### config.mk
export PLATFORM = asap7
export DESIGN_NAME = w_buffer_loader_flat
export DESIGN_NICKNAME = d
export VERILOG_FILES = /design/src/rtl/w_buffer_loader_if.sv /design/src/rtl/w_buffer_loader.sv /design/src/flat_wrapper.sv
export SDC_FILE = /design/constraint.sdc
export NUM_CORES = 1
export LEC_CHECK = 0
export ABC_CLOCK_PERIOD_IN_PS = 730
export BUFFER_PORTS_ARGS = -buffer_cell BUFx4_ASAP7_75t_R
export CORE_MARGIN = 1.5
export CORE_UTILIZATION = 59
export CORNER = TC
export DETAILED_ROUTE_END_ITERATION = 16
export HOLD_SLACK_MARGIN = 3.0
export PLACE_DENSITY = 0.81
export SLEW_MARGIN = 30
export SYNTH_ARGS = -nofsm -noshare
export SYNTH_HDL_FRONTEND = slang
export SYNTH_SLANG_ARGS = --single-unit
### constraint.sdc
# times in ps, capacitances in fF
create_clock -name clk -period 730 [get_ports clk]
set_clock_uncertainty 10 [all_clocks]
set_input_delay 146 -clock clk [delete_from_list [all_inputs] [get_ports clk]]
set_output_delay 146 -clock clk [all_outputs]
set_load 3 [all_outputs]
### src/rtl/w_buffer_loader_if.sv
// Bus bundle of the weight loader: BRAM read port toward the staging memory and
// the per-column RAM write port toward the weight buffer.
interface w_buffer_loader_if #(
    parameter int ADDR_WIDTH      = 8,
    parameter int ARRAY_M         = 8,
    parameter int WGT_WIDTH       = 8,
    parameter int BRAM_DATA_WIDTH = 32,
    parameter int BRAM_ADDR_WIDTH = 16
);
    logic                       bram_en;
    logic [BRAM_ADDR_WIDTH-1:0] bram_addr;
    logic [BRAM_DATA_WIDTH-1:0] bram_rdata;
    logic [ARRAY_M-1:0]         bram_to_ram_w_en;
    logic [ADDR_WIDTH-1:0]      bram_to_ram_w_addr;
    logic [WGT_WIDTH-1:0]       bram_to_ram_w_data;

    modport master (
        output bram_en, bram_addr,
        input  bram_rdata,
        output bram_to_ram_w_en, bram_to_ram_w_addr, bram_to_ram_w_data
    );

    modport slave (
        input  bram_en, bram_addr,
        output bram_rdata,
        input  bram_to_ram_w_en, bram_to_ram_w_addr, bram_to_ram_w_data
    );
endinterface

### src/rtl/w_buffer_loader.sv
// Streams packed weight words from BRAM into the column RAMs of the weight
// buffer, one weight per cycle, column-major, with all outputs registered.
module w_buffer_loader #(
    parameter int RAM_SIZE        = 256,
    parameter int ADDR_WIDTH      = $clog2(RAM_SIZE),
    parameter int ARRAY_M         = 8,
    parameter int WGT_WIDTH       = 8,
    parameter int BRAM_DATA_WIDTH = 32,
    parameter int BRAM_ADDR_WIDTH = 16,
    parameter int BPW             = BRAM_DATA_WIDTH / WGT_WIDTH
) (
    input  logic                       clk,
    input  logic                       reset,
    input  logic                       start,
    input  logic [BRAM_ADDR_WIDTH-1:0] src_base,
    input  logic [ADDR_WIDTH-1:0]      dst_base,
    input  logic [$clog2(ARRAY_M):0]   num_cols,
    input  logic [ADDR_WIDTH:0]        depth,
    output logic                       busy,
    output logic                       done,
    w_buffer_loader_if.master          bus
);
    localparam int NCOL_W = $clog2(ARRAY_M) + 1;
    localparam int COL_W  = (ARRAY_M > 1) ? $clog2(ARRAY_M) : 1;
    localparam int LANE_W = (BPW > 1) ? $clog2(BPW) : 1;
    localparam int TOT_W  = NCOL_W + ADDR_WIDTH + 1;

    typedef enum logic [2:0] {S_IDLE, S_FETCH, S_WAIT, S_UNPACK, S_DONE} state_t;
    typedef logic [BPW-1:0][WGT_WIDTH-1:0] word_t;

    state_t                     state_q, state_d;
    logic                       busy_q, busy_d, done_q, done_d;
    logic                       bram_en_q, bram_en_d;
    logic [BRAM_ADDR_WIDTH-1:0] bram_addr_q, bram_addr_d;
    logic [ARRAY_M-1:0]         w_en_q, w_en_d;
    logic [ADDR_WIDTH-1:0]      w_addr_q, w_addr_d;
    logic [WGT_WIDTH-1:0]       w_data_q, w_data_d;
    logic [ADDR_WIDTH-1:0]      dst_q, dst_d;
    logic [ADDR_WIDTH-1:0]      depth_last_q, depth_last_d;
    logic [TOT_W-1:0]           rem_q, rem_d;
    logic [ADDR_WIDTH-1:0]      row_q, row_d;
    logic [COL_W-1:0]           col_q, col_d;
    logic [LANE_W-1:0]          lane_q, lane_d;
    word_t                      word_q, word_d;

    word_t                      rdata_lanes;
    logic [NCOL_W-1:0]          ncol_in;
    logic                       empty_req, last_elem, lane_end, row_wrap;
    logic [ADDR_WIDTH-1:0]      row_adv;
    logic [COL_W-1:0]           col_adv;
    logic [LANE_W-1:0]          lane_adv;

    assign rdata_lanes = bus.bram_rdata;
    assign ncol_in     = (num_cols > NCOL_W'(ARRAY_M)) ? NCOL_W'(ARRAY_M) : num_cols;
    assign empty_req   = (ncol_in == '0) || (depth == '0);
    // rem_q counts the element currently on the write port plus those still to come.
    assign last_elem   = (rem_q == TOT_W'(1));
    assign lane_end    = (lane_q == LANE_W'(BPW - 1));
    assign row_wrap    = (row_q == depth_last_q);
    assign row_adv     = row_wrap ? '0 : row_q + ADDR_WIDTH'(1);
    assign col_adv     = row_wrap ? col_q + COL_W'(1) : col_q;
    assign lane_adv    = lane_q + LANE_W'(1);

    // NOTE: sequential state uses non-blocking assignments only, so every flop
    // samples the pre-edge value of every other flop regardless of statement order.
    always_ff @(posedge clk or negedge reset) begin
        if (!reset) begin
            state_q <= S_IDLE;
        end else begin
            state_q <= state_d;
        end
    end

    // NOTE: every combinational output gets a default before the case, so no path
    // leaves a signal unassigned and no latch is inferred.
    always_comb begin
        state_d = state_q;
        case (state_q)
            S_IDLE:   if (start) state_d = empty_req ? S_DONE : S_FETCH;
            S_FETCH:  state_d = S_WAIT;
            S_WAIT:   state_d = S_UNPACK;
            S_UNPACK: begin
                if (last_elem)     state_d = S_DONE;
                else if (lane_end) state_d = S_FETCH;
            end
            S_DONE:   state_d = S_IDLE;
            default:  state_d = S_IDLE;
        endcase
    end

    always_comb begin
        busy_d       = (state_d == S_FETCH) || (state_d == S_WAIT) || (state_d == S_UNPACK);
        done_d       = (state_d == S_DONE);
        bram_en_d    = 1'b0;
        bram_addr_d  = bram_addr_q;
        w_en_d       = '0;
        w_addr_d     = w_addr_q;
        w_data_d     = w_data_q;
        dst_d        = dst_q;
        depth_last_d = depth_last_q;
        rem_d        = rem_q;
        row_d        = row_q;
        col_d        = col_q;
        lane_d       = lane_q;
        word_d       = word_q;
        case (state_q)
            S_IDLE: begin
                if (start && !empty_req) begin
                    bram_en_d    = 1'b1;
                    bram_addr_d  = src_base;
                    dst_d        = dst_base;
                    depth_last_d = ADDR_WIDTH'(depth - 1'b1);
                    rem_d        = TOT_W'(ncol_in) * TOT_W'(depth);
                    row_d        = '0;
                    col_d        = '0;
                    lane_d       = '0;
                end
            end
            S_WAIT: begin
                word_d   = rdata_lanes;
                w_en_d   = ARRAY_M'(1) << col_q;
                w_addr_d = dst_q + row_q;
                w_data_d = rdata_lanes[0];
            end
            S_UNPACK: begin
                if (!last_elem) begin
                    row_d = row_adv;
                    col_d = col_adv;
                    rem_d = rem_q - TOT_W'(1);
                    if (lane_end) begin
                        lane_d      = '0;
                        bram_en_d   = 1'b1;
                        bram_addr_d = bram_addr_q + BRAM_ADDR_WIDTH'(1);
                    end else begin
                        lane_d   = lane_adv;
                        w_en_d   = ARRAY_M'(1) << col_adv;
                        w_addr_d = dst_q + row_adv;
                        w_data_d = word_q[lane_adv];
                    end
                end
            end
            default: ;
        endcase
    end

    // NOTE: the word register is an ordinary flop bank, not a memory, so it is
    // reset along with everything else and a load always starts from a clean state.
    always_ff @(posedge clk or negedge reset) begin
        if (!reset) begin
            busy_q       <= 1'b0;
            done_q       <= 1'b0;
            bram_en_q    <= 1'b0;
            bram_addr_q  <= '0;
            w_en_q       <= '0;
            w_addr_q     <= '0;
            w_data_q     <= '0;
            dst_q        <= '0;
            depth_last_q <= '0;
            rem_q        <= '0;
            row_q        <= '0;
            col_q        <= '0;
            lane_q       <= '0;
            word_q       <= '0;
        end else begin
            busy_q       <= busy_d;
            done_q       <= done_d;
            bram_en_q    <= bram_en_d;
            bram_addr_q  <= bram_addr_d;
            w_en_q       <= w_en_d;
            w_addr_q     <= w_addr_d;
            w_data_q     <= w_data_d;
            dst_q        <= dst_d;
            depth_last_q <= depth_last_d;
            rem_q        <= rem_d;
            row_q        <= row_d;
            col_q        <= col_d;
            lane_q       <= lane_d;
            word_q       <= word_d;
        end
    end

    assign busy                   = busy_q;
    assign done                   = done_q;
    assign bus.bram_en            = bram_en_q;
    assign bus.bram_addr          = bram_addr_q;
    assign bus.bram_to_ram_w_en   = w_en_q;
    assign bus.bram_to_ram_w_addr = w_addr_q;
    assign bus.bram_to_ram_w_data = w_data_q;
endmodule

### src/flat_wrapper.sv
// flat-port wrapper written by rule: the top's interface ports become plain ports
module w_buffer_loader_flat 
#(
    parameter int RAM_SIZE        = 256,
    parameter int ADDR_WIDTH      = $clog2(RAM_SIZE),
    parameter int ARRAY_M         = 8,
    parameter int WGT_WIDTH       = 8,
    parameter int BRAM_DATA_WIDTH = 32,
    parameter int BRAM_ADDR_WIDTH = 16,
    parameter int BPW             = BRAM_DATA_WIDTH / WGT_WIDTH
)
  (clk, reset, start, src_base, dst_base, num_cols, depth, busy, done, bus_bram_en, bus_bram_addr, bus_bram_rdata, bus_bram_to_ram_w_en, bus_bram_to_ram_w_addr, bus_bram_to_ram_w_data);
  w_buffer_loader_if #(.ADDR_WIDTH(ADDR_WIDTH), .ARRAY_M(ARRAY_M), .WGT_WIDTH(WGT_WIDTH), .BRAM_DATA_WIDTH(BRAM_DATA_WIDTH), .BRAM_ADDR_WIDTH(BRAM_ADDR_WIDTH)) bus_i ();
  input  logic clk;
  input  logic reset;
  input  logic start;
  input  logic [BRAM_ADDR_WIDTH-1:0] src_base;
  input  logic [ADDR_WIDTH-1:0] dst_base;
  input  logic [$clog2(ARRAY_M):0] num_cols;
  input  logic [ADDR_WIDTH:0] depth;
  output logic busy;
  output logic done;
  output wire logic [$bits(bus_i.bram_en)-1:0] bus_bram_en;
  output wire logic [$bits(bus_i.bram_addr)-1:0] bus_bram_addr;
  input wire logic [$bits(bus_i.bram_rdata)-1:0] bus_bram_rdata;
  output wire logic [$bits(bus_i.bram_to_ram_w_en)-1:0] bus_bram_to_ram_w_en;
  output wire logic [$bits(bus_i.bram_to_ram_w_addr)-1:0] bus_bram_to_ram_w_addr;
  output wire logic [$bits(bus_i.bram_to_ram_w_data)-1:0] bus_bram_to_ram_w_data;
  assign bus_bram_en = bus_i.bram_en;
  assign bus_bram_addr = bus_i.bram_addr;
  assign bus_i.bram_rdata = bus_bram_rdata;
  assign bus_bram_to_ram_w_en = bus_i.bram_to_ram_w_en;
  assign bus_bram_to_ram_w_addr = bus_i.bram_to_ram_w_addr;
  assign bus_bram_to_ram_w_data = bus_i.bram_to_ram_w_data;
  w_buffer_loader #(.RAM_SIZE(RAM_SIZE), .ADDR_WIDTH(ADDR_WIDTH), .ARRAY_M(ARRAY_M), .WGT_WIDTH(WGT_WIDTH), .BRAM_DATA_WIDTH(BRAM_DATA_WIDTH), .BRAM_ADDR_WIDTH(BRAM_ADDR_WIDTH), .BPW(BPW)) u_core (.clk(clk), .reset(reset), .start(start), .src_base(src_base), .dst_base(dst_base), .num_cols(num_cols), .depth(depth), .busy(busy), .done(done), .bus(bus_i));
endmodule
Word level (Yosys, flattened, before mapping)
Index checks and enable logic that the tools add are counted.
{"block": "classes", "mux": 40, "mul": 1, "addsub": 8, "n_reduce_logical": 14, "eq_ne": 14, "n_lt_le_gt_ge": 2, "n_shift": 2}
{"cell": "$mux 8", "n": 10}
{"cell": "$pmux 8 s2", "n": 4}
{"cell": "$mux 16", "n": 3}
{"cell": "$pmux 16 s2", "n": 1}
{"cell": "$mux 13", "n": 2}
{"cell": "$pmux 13 s2", "n": 1}
{"cell": "$mux 3", "n": 7}
{"cell": "$add 16x1->16 const B", "n": 1}
{"cell": "$add 8x8->8", "n": 2}
{"cell": "$bmux 8 s2", "n": 1}
{"cell": "$shl 1x3->8 const A", "n": 2}
{"cell": "$eq 13x1->1 const B", "n": 1}
{"cell": "$mul 4x9->13", "n": 1}
{"cell": "$sub 13x1->13 const B", "n": 1}
{"cell": "$eq 3x2->1 const B", "n": 4}
{"cell": "$pmux 3 s4", "n": 1}
{"cell": "$logic_not 9->1", "n": 1}
{"cell": "$add 8x1->8 const B", "n": 1}
{"cell": "$eq 8x8->1", "n": 1}
{"cell": "$sub 8x1->8 const B", "n": 1}
{"cell": "$eq 3x1->1 const B", "n": 2}
{"cell": "$mux 2", "n": 3}
{"cell": "$pmux 3 s2", "n": 1}
{"cell": "$reduce_and 3->1", "n": 2}
{"cell": "20 further kinds", "n": 27}
{"block": "word_totals", "reg_bits": 120, "in_bits": 72, "out_inout_bits": 43}

Depth between registers and ports, before layout
Gate-level depths: netlist (run 1).
{"block": "logic_depth", "word_depth": 10, "ltp_mapped": 17, "ltp_nobuf": 15}

Least setup slack after synthesis (run 1)
No wires, ideal clock.
{"block": "synth_path", "path_kind": "in2reg", "from": "input port num_cols[2]", "to": "register u_core.rem_q[10]", "n_path_buf": 1, "arrival_ps": 642.8, "stages": 15, "slack_ps": 55.6, "setup_time_ps": 21.6, "required_time_ps": 698.4, "path_cell_list": "BUFx2 > AND2x2 > AO22x1 > XNOR2x2 > FAx1 > INVx1 > FAx1 > MAJx2 > OA221x2 > OA21x2 > MAJx2 > MAJx2 > XOR2x2 > AND3x1 > AO221x1"}
{"block": "synth_between", "elab_chain_cells": 8}
{"item": "start: declaration", "line_no": "flat_wrapper.sv:19", "rtl": "input logic [$clog2(ARRAY_M):0] num_cols;"}
{"item": "$gt 4x4->1", "line_no": "w_buffer_loader.sv:54", "rtl": "assign ncol_in = (num_cols > NCOL_W'(ARRAY_M)) ? NCOL_W'(ARRAY_M) : num_cols;"}
{"item": "$mux 4 *", "line_no": "w_buffer_loader.sv:54"}
{"item": "branches (longest 6 deep; another with $mul 4x9->13)"}
{"item": "end signal: assignment", "line_no": "w_buffer_loader.sv:174", "rtl": "rem_q <= rem_d;"}
{"item": "end: declaration", "line_no": "w_buffer_loader.sv:40", "rtl": "logic [TOT_W-1:0] rem_q, rem_d;"}
Mark *: on every way between the ends. The select of a mux whose other input is x is not followed.
A chain may end at the register's enable or synchronous reset.

Final worst setup path (run 1)
Same ends and word-level chain as after synthesis.

==> flow_summary.yaml, run 1 <==
sta:
  hold_slack_ps: 47.24
  min_period_ps: 627.8
  period_share_pct: 86.00
  tns_ps: 0
  setup_viol: 0
  rsz0062_at_grt: "false"
  max_slew.worst_pin.slew_ps: 209.8
  fmax_ghz: 1.593
  max_slew_margin_pct: 34.44
  finalMaxSlewViolations: 0
  hold_viol_final: 0
placed_design:
  numPlacedInstances: 1110
  port_buffers: 114
  hpwl_mm: 1.653
  place_congestion: 0.5466
route:
  post-route-drc-count: 0
  wl_m3_mm: 1.119
  dr.pass1.iters: 4
  first_iter_violations: 343
  via_per_inst: 7.274
  top_layer_used: "M5"
  ant_nets: 0
  vias: 8314
  routed_wl_mm: 2.280
  wl_per_cell_um: 1.995
  wl_m4_um: 221
  drt-m2-wl_um: 852
cells_and_area:
  nNetsFinal: 1114
  layout-drive-gt1-share_pct: 32.50
  antenna_cells: 0
  syn2layout_area_growth_pct: 19.88
  final_cells: 1143
  num-fill-cells: 1011
grt:
  grt-ovfl-total: 0
  grt_first_pass_wirelength_mm: 3.696
  grt_pass1_vias: 7623
  grt_usage_pct: 9.876
  grt_max_degree: 85
clock_network:
  insertion_delay_ps: 85
  cts_htree_levels: 4
  root_buffer: "BUFx4"
  cts_setup_buffers: 0
  numCtsBuffers: 17
  cts_tree: "done"
  clockBufferDepth: 2
  clock-sinks: 119
  cts.reportedPaths.clkPinSlew_ps: 15
  cts.repair.resized: 0
  hold_buffers: 0
run:
  maxCapViolations: 0
die:
  die_w_um: 16.81
  dieArea_um2: 282.7
  rows: 50
  ios: 115
  die_y_um: 16.81
  initial_core_util_pct: 60.56
  core_area_um2: 185.9
pwr:
  p_total_w: 0.001243
  leakagePower_nw: 98.13
  powerDensity_mw_per_mm2: 9209
  ir_drop_v: 0.003158
synthesis:
  syn_area_per_cell_um2: 0.1365
  yosysUniqueCellTypes: 35
  seq_area_frac_synth_pct: 40.07
  yosysWarningCount: 1
  syn_area_um2: 112.6
  synth_cells: 825
  ys_ff_latch: 119
critical_path:
  rr_startpoint: "u_core.row_q[4]$_DFFE_PN0P_"
  cp_slowest_cell: "FAx1"
  arrival_ps: 676
  crit_type: "in -> reg"
  cpPeakStageDelay_ps: 93
  rrSetupSlack_ps: 144
  r2r_cells: 15
  worst-path-buf-inv: 2
  crit_top_cell: "MAJx2"
  crit_chain: "BUFx4, AND2x2, AO22x1, XNOR2x2, FAx1, INVx1, FAx1, MAJx2, OA221x2, OA21x2, MAJx2, MAJx2, XOR2x2, AND3x1, AO221x1"
  cp.required_ps: 778
  critPathMaxFanout: 13
  r2r-end: "u_core.bus.bram_to_ram_w_addr[7]$_DFFE_PN0P_"
  cp-end-kind: "flip-flop"
  path_delay_family: "adder cells"
  start_kind: "primary input"
status:
  status: "finished clean"
hold_path:
  hold_path_class: "in -> async"
[registers in the layout (all words and copies together) (netlist names), 2 cells and up]
name and flops:
u_core.dst_q 8, u_core.depth_last_q 8, u_core.bus.bram_to_ram_w_en 8, u_core.rem_q 13, u_core.state_q 2, u_core.word_q 32
u_core.bus.bram_addr 16, u_core.row_q 8, u_core.lane_q 2, u_core.col_q 3, u_core.bus.bram_to_ram_w_addr 8, u_core.bus.bram_to_ram_w_data 8
[worst reg2reg max path, stage by stage (launching register included)]
cell and delay (ps):
DFFASRHQNx1 84, XNOR2x2 38, AND4x1 43, AND2x2 44
INVx1 28, AO21x1 26, AO32x1 36, FAx1 40
MAJx2 39, MAJx2 28, MAJx2 26, OAI21x1 14
FAx1 28, XOR2x2 33, XNOR2x2 29, OA21x2 20
[power breakdown]
group	internal [W]	switching [W]	total [W]
Combinational	0.000329	0.000324	0.000653
Sequential	0.000304	0.0000800	0.000384
Clock	0.000116	0.0000899	0.000206
Total	0.000748	0.000494	0.00124
[cell type report]
class                      count  area (µm²)  share of cell area (%)
multi-input combinational    571       59.98                   44.44
sequential                   119       45.11                   33.42
timing repair buffer         123       13.12                   9.722
tie                          119       5.205                   3.857
clock buffer                  19       3.776                   2.798
inverter                      80       3.514                   2.603
tap                          100       2.916                   2.161
clock inverter                12       1.341                  0.9938
[worst max path at each step]
stage | from | endpoint | slack, ps | cells after the start
floorplan | num_cols[2] | u_core.rem_q[10]$_DFFE_PN0P_ | 56 | 15
detailed placement | num_cols[3] | u_core.rem_q[10]$_DFFE_PN0P_ | 20 | 16
global placement | num_cols[3] | u_core.rem_q[10]$_DFFE_PN0P_ | 28 | 16
finish | num_cols[2] | u_core.rem_q[10]$_DFFE_PN0P_ | 102 | 15
CTS | num_cols[3] | u_core.rem_q[10]$_DFFE_PN0P_ | 105 | 16
global route | num_cols[2] | u_core.rem_q[10]$_DFFE_PN0P_ | 93 | 15
[cells in the final DEF, fill, tap and decap left out, types with 2 or more instances in the layout]
master,n
INVx5,3
INVx3,3
MAJx2,8
AO21x1,111
DFFASRHQNx1,119
INVx1,79
NOR2x1,53
OR5x1,4
OR4x1,7
OA211x2,20
OAI21x1,22
AOI22x1,13
AOI21x1,15
AND2x2,38
INVx6,2
XOR2x2,10
INVx4,3
NAND2x1,27
BUFx10,18
OR3x1,30
XNOR2x2,33
AO22x1,3
TIEHIx1,119
OA22x2,5
BUFx24,2
BUFx4,115
OA21x2,48
AND3x1,59
AO32x1,5
AO221x1,3
OAI22x1,10
FAx1,11
BUFx3,7
AND4x1,12
OR2x2,18
[metrics by stage]
step                util, %  setup slack [ps]  cell area, µm²
floorplan                 -             55.57           117.7
global placement      69.37             28.21           129.0
detailed placement    69.38             20.07           129.0
CTS                   72.13             105.1           134.1
global route          72.60             93.31           135.0
finish                72.60             102.2           135.0
[cell usage after synthesis]
library cell | count | area share (%)
FAx1 | 11 | 2.0
NAND2x2 | 1 | 0.13
AO22x1 | 3 | 0.35
BUFx3 | 1 | 0.078
AOI21x1 | 15 | 1.6
BUFx2 | 53 | 3.4
OR2x2 | 18 | 1.4
MAJx2 | 8 | 0.93
AND4x1 | 12 | 1.1
AO21x1 | 112 | 8.7
INVx2 | 1 | 0.052
OR4x1 | 7 | 0.63
OAI22x1 | 10 | 1.3
OA21x2 | 48 | 4.4
AOI22x1 | 13 | 1.7
AO32x1 | 5 | 0.52
AND2x2 | 38 | 3.0
AND2x4 | 1 | 0.13
TIEHIx1 | 1 | 0.039
AOI221x1 | 1 | 0.18
OA221x2 | 1 | 0.21
NOR2x1 | 53 | 4.1
AND3x1 | 59 | 4.6
NAND2x1 | 27 | 2.1
OR5x1 | 4 | 0.41
OR3x1 | 30 | 2.3
XOR2x2 | 10 | 1.4
DFFASRHQNx1 | 119 | 40
AO221x1 | 3 | 0.39
INVx1 | 79 | 3.1
OA22x2 | 5 | 0.65
OA211x2 | 20 | 2.1
AND5x1 | 1 | 0.10
OAI21x1 | 22 | 2.3
XNOR2x2 | 33 | 4.7
[metal layers]
metal  track usage, %  vias up
M7                  0        -
M6                  0        0
M1                  -     3100
M2              23.28     4579
M4              2.368       83
M3              19.72      552
M5              2.891        0
[cells by family (layout without fill, tap and decap cells)]
logic type | count (synthesis) | after routing | synth area share [%]
AOI/OAI and AO/OA | 258 | 258 | 24.23
xor gates and xnor gates | 43 | 43 | 6.125
adders and majority gates | 19 | 19 | 2.927
buffers and inverters | 134 | 234 | 6.630
DFF | 119 | 119 | 40.07
other | 1 | 119 | 0.03885
and+or+nand+nor | 251 | 251 | 19.98
No activity file was read; power rests on OpenSTA's default activity.
==> run 2, diff against run 1 <==
ABC_CLOCK_PERIOD_IN_PS = 760   (was 730)
CORE_UTILIZATION = 64   (was 59)
PLACE_DENSITY = 0.86   (was 0.81)
clock period = 760 ps   (was 730 ps; I/O delays follow)
==> run 2 against run 1 <==
Flip-flop and latch count stayed put; non-clock buffer count is 1 lower; global-route usage is 0.70 points higher; die area is 6.4% lower; clock power hardly changed; core utilization is 5.8 points higher; first-iteration DRC count is 5.0% lower; sequential power is 4% lower; count of clock-buffer cells in the layout is 4 higher; critical path depth is 1 higher; sequential share of layout area is 0.13 points higher; critical endpoint unchanged.
==> flow_summary.yaml, run 2 (synthesis gave the netlist of run 1 again) <==
route:
  wl_per_cell_um: 2.003
  dr.pass1.iters: 4
  post-route-drc-count: 0
  ant_nets: 0
  via_per_inst: 7.234
  vias: 8232
  first_iter_violations: 326
  routed_wl_mm: 2.279
critical_path:
  start_kind: "primary input"
  arrival_ps: 691
  critPathMaxFanout: 16
  r2r_cells: 15
  r2r-end: "u_core.bus.bram_to_ram_w_addr[7]$_DFFE_PN0P_"
  crit_type: "in -> reg"
  crit_chain: "BUFx4, INVx1, AND2x2, AO22x1, XNOR2x2, FAx1, INVx1, FAx1, MAJx2, OA221x2, OA21x2, MAJx2, MAJx2, XOR2x2, AND3x1, AO221x1"
  cp.required_ps: 808
  cp_slowest_cell: "FAx1"
  crit_top_cell: "MAJx2"
  cp-end-kind: "flip-flop"
  rr_startpoint: "u_core.row_q[4]$_DFFE_PN0P_"
  rrSetupSlack_ps: 168
  cpPeakStageDelay_ps: 93
clock_network:
  hold_buffers: 0
  root_buffer: "BUFx4"
  cts.reportedPaths.clkPinSlew_ps: 15
  cts_setup_buffers: 0
  numCtsBuffers: 17
  cts_htree_levels: 4
  clockBufferDepth: 2
  clock-sinks: 119
  cts_tree: "done"
  insertion_delay_ps: 86
  cts.repair.resized: 0
cells_and_area:
  layout_common_cells: "DFFASRHQNx1, TIEHIx1, BUFx4, AO21x1, INVx1"
  largest_register_ffs: 32
  syn2layout_area_growth_pct: 19.41
  regMostFlops: "u_core.word_q"
  num-fill-cells: 860
  nNetsFinal: 1113
  antenna_cells: 0
  final_cells: 1138
  layout-drive-gt1-share_pct: 32.34
  stdcell_area_um2: 134.4
die:
  core_area_um2: 171.5
  initial_core_util_pct: 65.66
  ios: 115
  die_w_um: 16.26
  die_y_um: 16.26
  dieArea_um2: 264.5
  rows: 48
placed_design:
  place_ws_ps: 37.16
  dpl-instance-area_um2: 128.8
  hpwl_mm: 1.648
  port_buffers: 114
  place_congestion: 0.5459
  numPlacedInstances: 1106
sta:
  hold_viol_final: 0
  setup_ws_ps: 117.2
  rsz0062_at_grt: "false"
  fmax_ghz: 1.556
  min_period_ps: 642.9
  max_slew_margin_pct: 30.06
  finalMaxSlewViolations: 0
  hold_slack_ps: 47.99
  period_share_pct: 84.59
  tns_ps: 0
  setup_viol: 0
  max_slew.worst_pin.slew_ps: 223.8
pwr:
  ir_drop_v: 0.003266
  p_int_w: 0.0007320
  leakagePower_nw: 97.76
  powerDensity_mw_per_mm2: 8946
  pwr-share-clk_pct: 17.1
  switchingPower_w: 0.0004706
  p_seq_share_pct: 30.7
  p_comb_share_pct: 52.2
  switching_share_pct: 39.13
hold_path:
  hold_depth: 1
  min_from: "u_core.rem_q[5]$_DFFE_PN0P_"
  min_to: "u_core.rem_q[5]$_DFFE_PN0P_"
  hold_path_class: "reg -> reg"
grt:
  grt_first_pass_wirelength_mm: 3.712
  grt-ovfl-total: 0
  grt_max_degree: 75
  grt_usage_pct: 10.58
  grt_pass1_vias: 7490
status:
  status: "finished clean"
run:
  maxCapViolations: 0
run 2: worst max-delay path by stage:
| stage | start | endpoint | slack, ps |
|---|---|---|---|
| after floorplan | num_cols[2] | u_core.rem_q[10]$_DFFE_PN0P_ | 80 |
| after global placement | num_cols[3] | u_core.rem_q[10]$_DFFE_PN0P_ | 44 |
| after detailed placement | num_cols[3] | u_core.rem_q[10]$_DFFE_PN0P_ | 37 |
| after CTS | num_cols[3] | u_core.rem_q[10]$_DFFE_PN0P_ | 121 |
| after global routing | num_cols[3] | u_core.rem_q[10]$_DFFE_PN0P_ | 104 |
| final | num_cols[3] | u_core.rem_q[10]$_DFFE_PN0P_ | 117 |
run 2: worst max-delay path: cells and delay by family:
kind / cells / cell delay, ps
and+or+nand+nor: 2 / 47
buffers and inverters: 3 / 79
xor gates and xnor gates: 2 / 74
AOI/OAI and AO/OA: 4 / 108
adders and majority gates: 5 / 227
run 2: layer usage:
metal,track usage [%],wire length [µm]
M2,25.08,812
M3,20.92,1115
M4,2.697,267
M5,3.005,83
M6,0,0
M7,0,0
run 2: final cells by class:
cell class,instances,area [µm²],share of cell area [%]
Timing Repair Buffer,122,12.68,9.435
Clock inverter,8,0.7290,0.5422
Inverter,80,3.514,2.614
Tap cell,96,2.799,2.082
Clock buffer,23,4.432,3.297
Multi-Input combinational cell,571,59.97,44.60
Tie cell,119,5.205,3.872
Sequential cell,119,45.11,33.55
run 2: through the flow:
stage | total power, W | util, %
2_1_floorplan | 0.0008949 | -
3_3_place_gp | 0.0009881 | 75.14
3_5_place_dp | 0.0009960 | 75.14
4_1_cts | 0.001201 | 78.15
5_1_grt | 0.001243 | 78.41
6_report | 0.001203 | 78.41
run 2: power by group through the flow:
| stage | Combinational (W) | Sequential [W] | Clock, W |
|---|---|---|---|
| CTS | 0.000627 | 0.000369 | 0.000206 |
| finish | 0.000628 | 0.000369 | 0.000205 |
| global placement | 0.000618 | 0.000370 | 0 |
| global route | 0.000656 | 0.000375 | 0.000212 |
| detailed placement | 0.000625 | 0.000371 | 0 |
| floorplan | 0.000544 | 0.000351 | 0 |
==> run 3, diff against run 2 <==
ABC_CLOCK_PERIOD_IN_PS = 610   (was 760)
CORE_UTILIZATION = 59   (was 64)
PLACE_DENSITY = 0.81   (was 0.86)
clock period = 610 ps   (was 760 ps; I/O delays follow)
==> run 3 against run 2 <==
Worst hold slack lost 25 ps; wire length grew 1.6%; design area grew 2.8%; critical path depth shrank 1.
==> flow_summary.yaml, run 3 (synthesis gave the netlist of run 1 again) <==
run:
  maxCapViolations: 0
route:
  post-route-drc-count: 0
  wl_per_cell_um: 1.969
  vias: 8359
  ant_nets: 0
  via_per_inst: 7.108
  first_iter_violations: 252
  routed_wl_mm: 2.315
  dr.pass1.iters: 4
sta:
  rsz0062_at_grt: "false"
  fmax_ghz: 1.736
  min_period_ps: 575.9
  hold_viol_final: 0
  setup_viol: 0
  max_slew_margin_pct: 36.33
  period_share_pct: 94.41
  finalMaxSlewViolations: 0
  hold_slack_ps: 22.66
  max_slew.worst_pin.slew_ps: 203.7
pwr:
  p_int_w: 0.0009087
  p_seq_share_pct: 30.3
  switchingPower_w: 0.0005972
  switching_share_pct: 39.65
  p_comb_share_pct: 53.1
  powerDensity_mw_per_mm2: 10900
  pwr-share-clk_pct: 16.5
  ir_drop_v: 0.004268
  leakagePower_nw: 103.0
critical_path:
  rr_startpoint: "u_core.row_q[3]$_DFFE_PN0P_"
  r2r-end: "u_core.bus.bram_to_ram_w_addr[7]$_DFFE_PN0P_"
  critPathMaxFanout: 11
  arrival_ps: 630
  cp-end-kind: "flip-flop"
  start_kind: "flip-flop"
  cp.required_ps: 664
  rrSetupSlack_ps: 34
  r2r_cells: 15
  crit_type: "reg -> reg"
clock_network:
  cts_htree_levels: 4
  cts.repair.resized: 0
  clock-sinks: 119
  cts.reportedPaths.clkPinSlew_ps: 15
  numCtsBuffers: 17
  insertion_delay_ps: 85
  cts_setup_buffers: 0
  clockBufferDepth: 2
  hold_buffers: 0
  cts_tree: "done"
  root_buffer: "BUFx4"
cells_and_area:
  syn2layout_area_growth_pct: 22.70
  antenna_cells: 0
  largest_register_ffs: 32
  nNetsFinal: 1146
  final_util_pct: 74.31
  layout-drive-gt1-share_pct: 34.67
  regMostFlops: "u_core.word_q"
  layout_common_cells: "DFFASRHQNx1, TIEHIx1, BUFx4, AO21x1, INVx1"
die:
  rows: 50
  die_w_um: 16.81
  ios: 115
  core_area_um2: 185.9
  dieArea_um2: 282.7
  die_y_um: 16.81
  initial_core_util_pct: 60.56
grt:
  grt_max_degree: 119
  grt-ovfl-total: 0
  grt_first_pass_wirelength_mm: 3.724
  grt_usage_pct: 9.995
  grt_pass1_vias: 7597
hold_path:
  hold_path_class: "in -> async"
status:
  status: "finished clean"
placed_design:
  port_buffers: 114
  hpwl_mm: 1.725
  place_congestion: 0.5569
## run 3: how the worst max path moves through the flow
stage                                      from                                            to  slack, ps  cells past startpoint
global placement                    num_cols[3]                  u_core.rem_q[10]$_DFFE_PN0P_          2                     16
finish              u_core.row_q[3]$_DFFE_PN0P_  u_core.bus.bram_to_ram_w_addr[7]$_DFFE_PN0P_         34                     15
global route        u_core.row_q[3]$_DFFE_PN0P_  u_core.bus.bram_to_ram_w_addr[7]$_DFFE_PN0P_         13                     15
CTS                 u_core.row_q[3]$_DFFE_PN0P_  u_core.bus.bram_to_ram_w_addr[7]$_DFFE_PN0P_         35                     15
floorplan                           num_cols[2]                  u_core.rem_q[10]$_DFFE_PN0P_         -6                     15
detailed placement                  num_cols[3]                  u_core.rem_q[10]$_DFFE_PN0P_         -8                     16
## run 3: per-stage QoR
stage	setup WS, ps	power (W)	area [µm²]	TNS (ps)	instances
3_3_place_gp	2.496	0.001246	132.0	0	1142
2_1_floorplan	-5.722	0.001116	118.1	-5.722	943
5_1_grt	13.14	0.001559	138.1	0	1176
3_5_place_dp	-7.822	0.001256	132.0	-7.822	1142
4_1_cts	35.49	0.001504	137.3	0	1174
6_report	34.10	0.001506	138.1	0	1176
## run 3: layer usage
layer	global-route usage [%]	vias up	wire length, µm
M1	-	3165	-
M2	23.84	4555	861
M3	19.75	571	1147
M4	2.493	68	230
M5	2.777	0	75
M6	0	0	0
M7	0	-	0
## run 3: power groups by stage
stage	registers, W	clock network, W	logic [W]
2_1_floorplan	0.000438	0	0.000678
3_3_place_gp	0.000459	0	0.000787
3_5_place_dp	0.000460	0	0.000796
4_1_cts	0.000456	0.000250	0.000798
5_1_grt	0.000463	0.000259	0.000837
6_report	0.000457	0.000249	0.000800
## run 3: cell type report
cell class,count,area [µm²]
Clock buffer,20,3.922
Clock inverter,12,1.327
Fill cell,1013,47.75
Inverter,80,3.528
Multi-Input combinational cell,571,60.04
Sequential cell,119,45.11
Tap cell,100,2.916
Tie cell,119,5.205
Timing Repair Buffer,155,16.10
## run 3: critical path: stages, from the launching register on
cell and delay (ps):
DFFASRHQNx1 82, XNOR2x2 38, AND4x1 40, AND2x2 41, INVx1 24, AO21x1 24
AO32x1 35, FAx1 40, MAJx2 40, MAJx2 29, MAJx2 26, OAI21x1 13
FAx1 28, XOR2x2 33, XNOR2x2 29, OA21x2 20
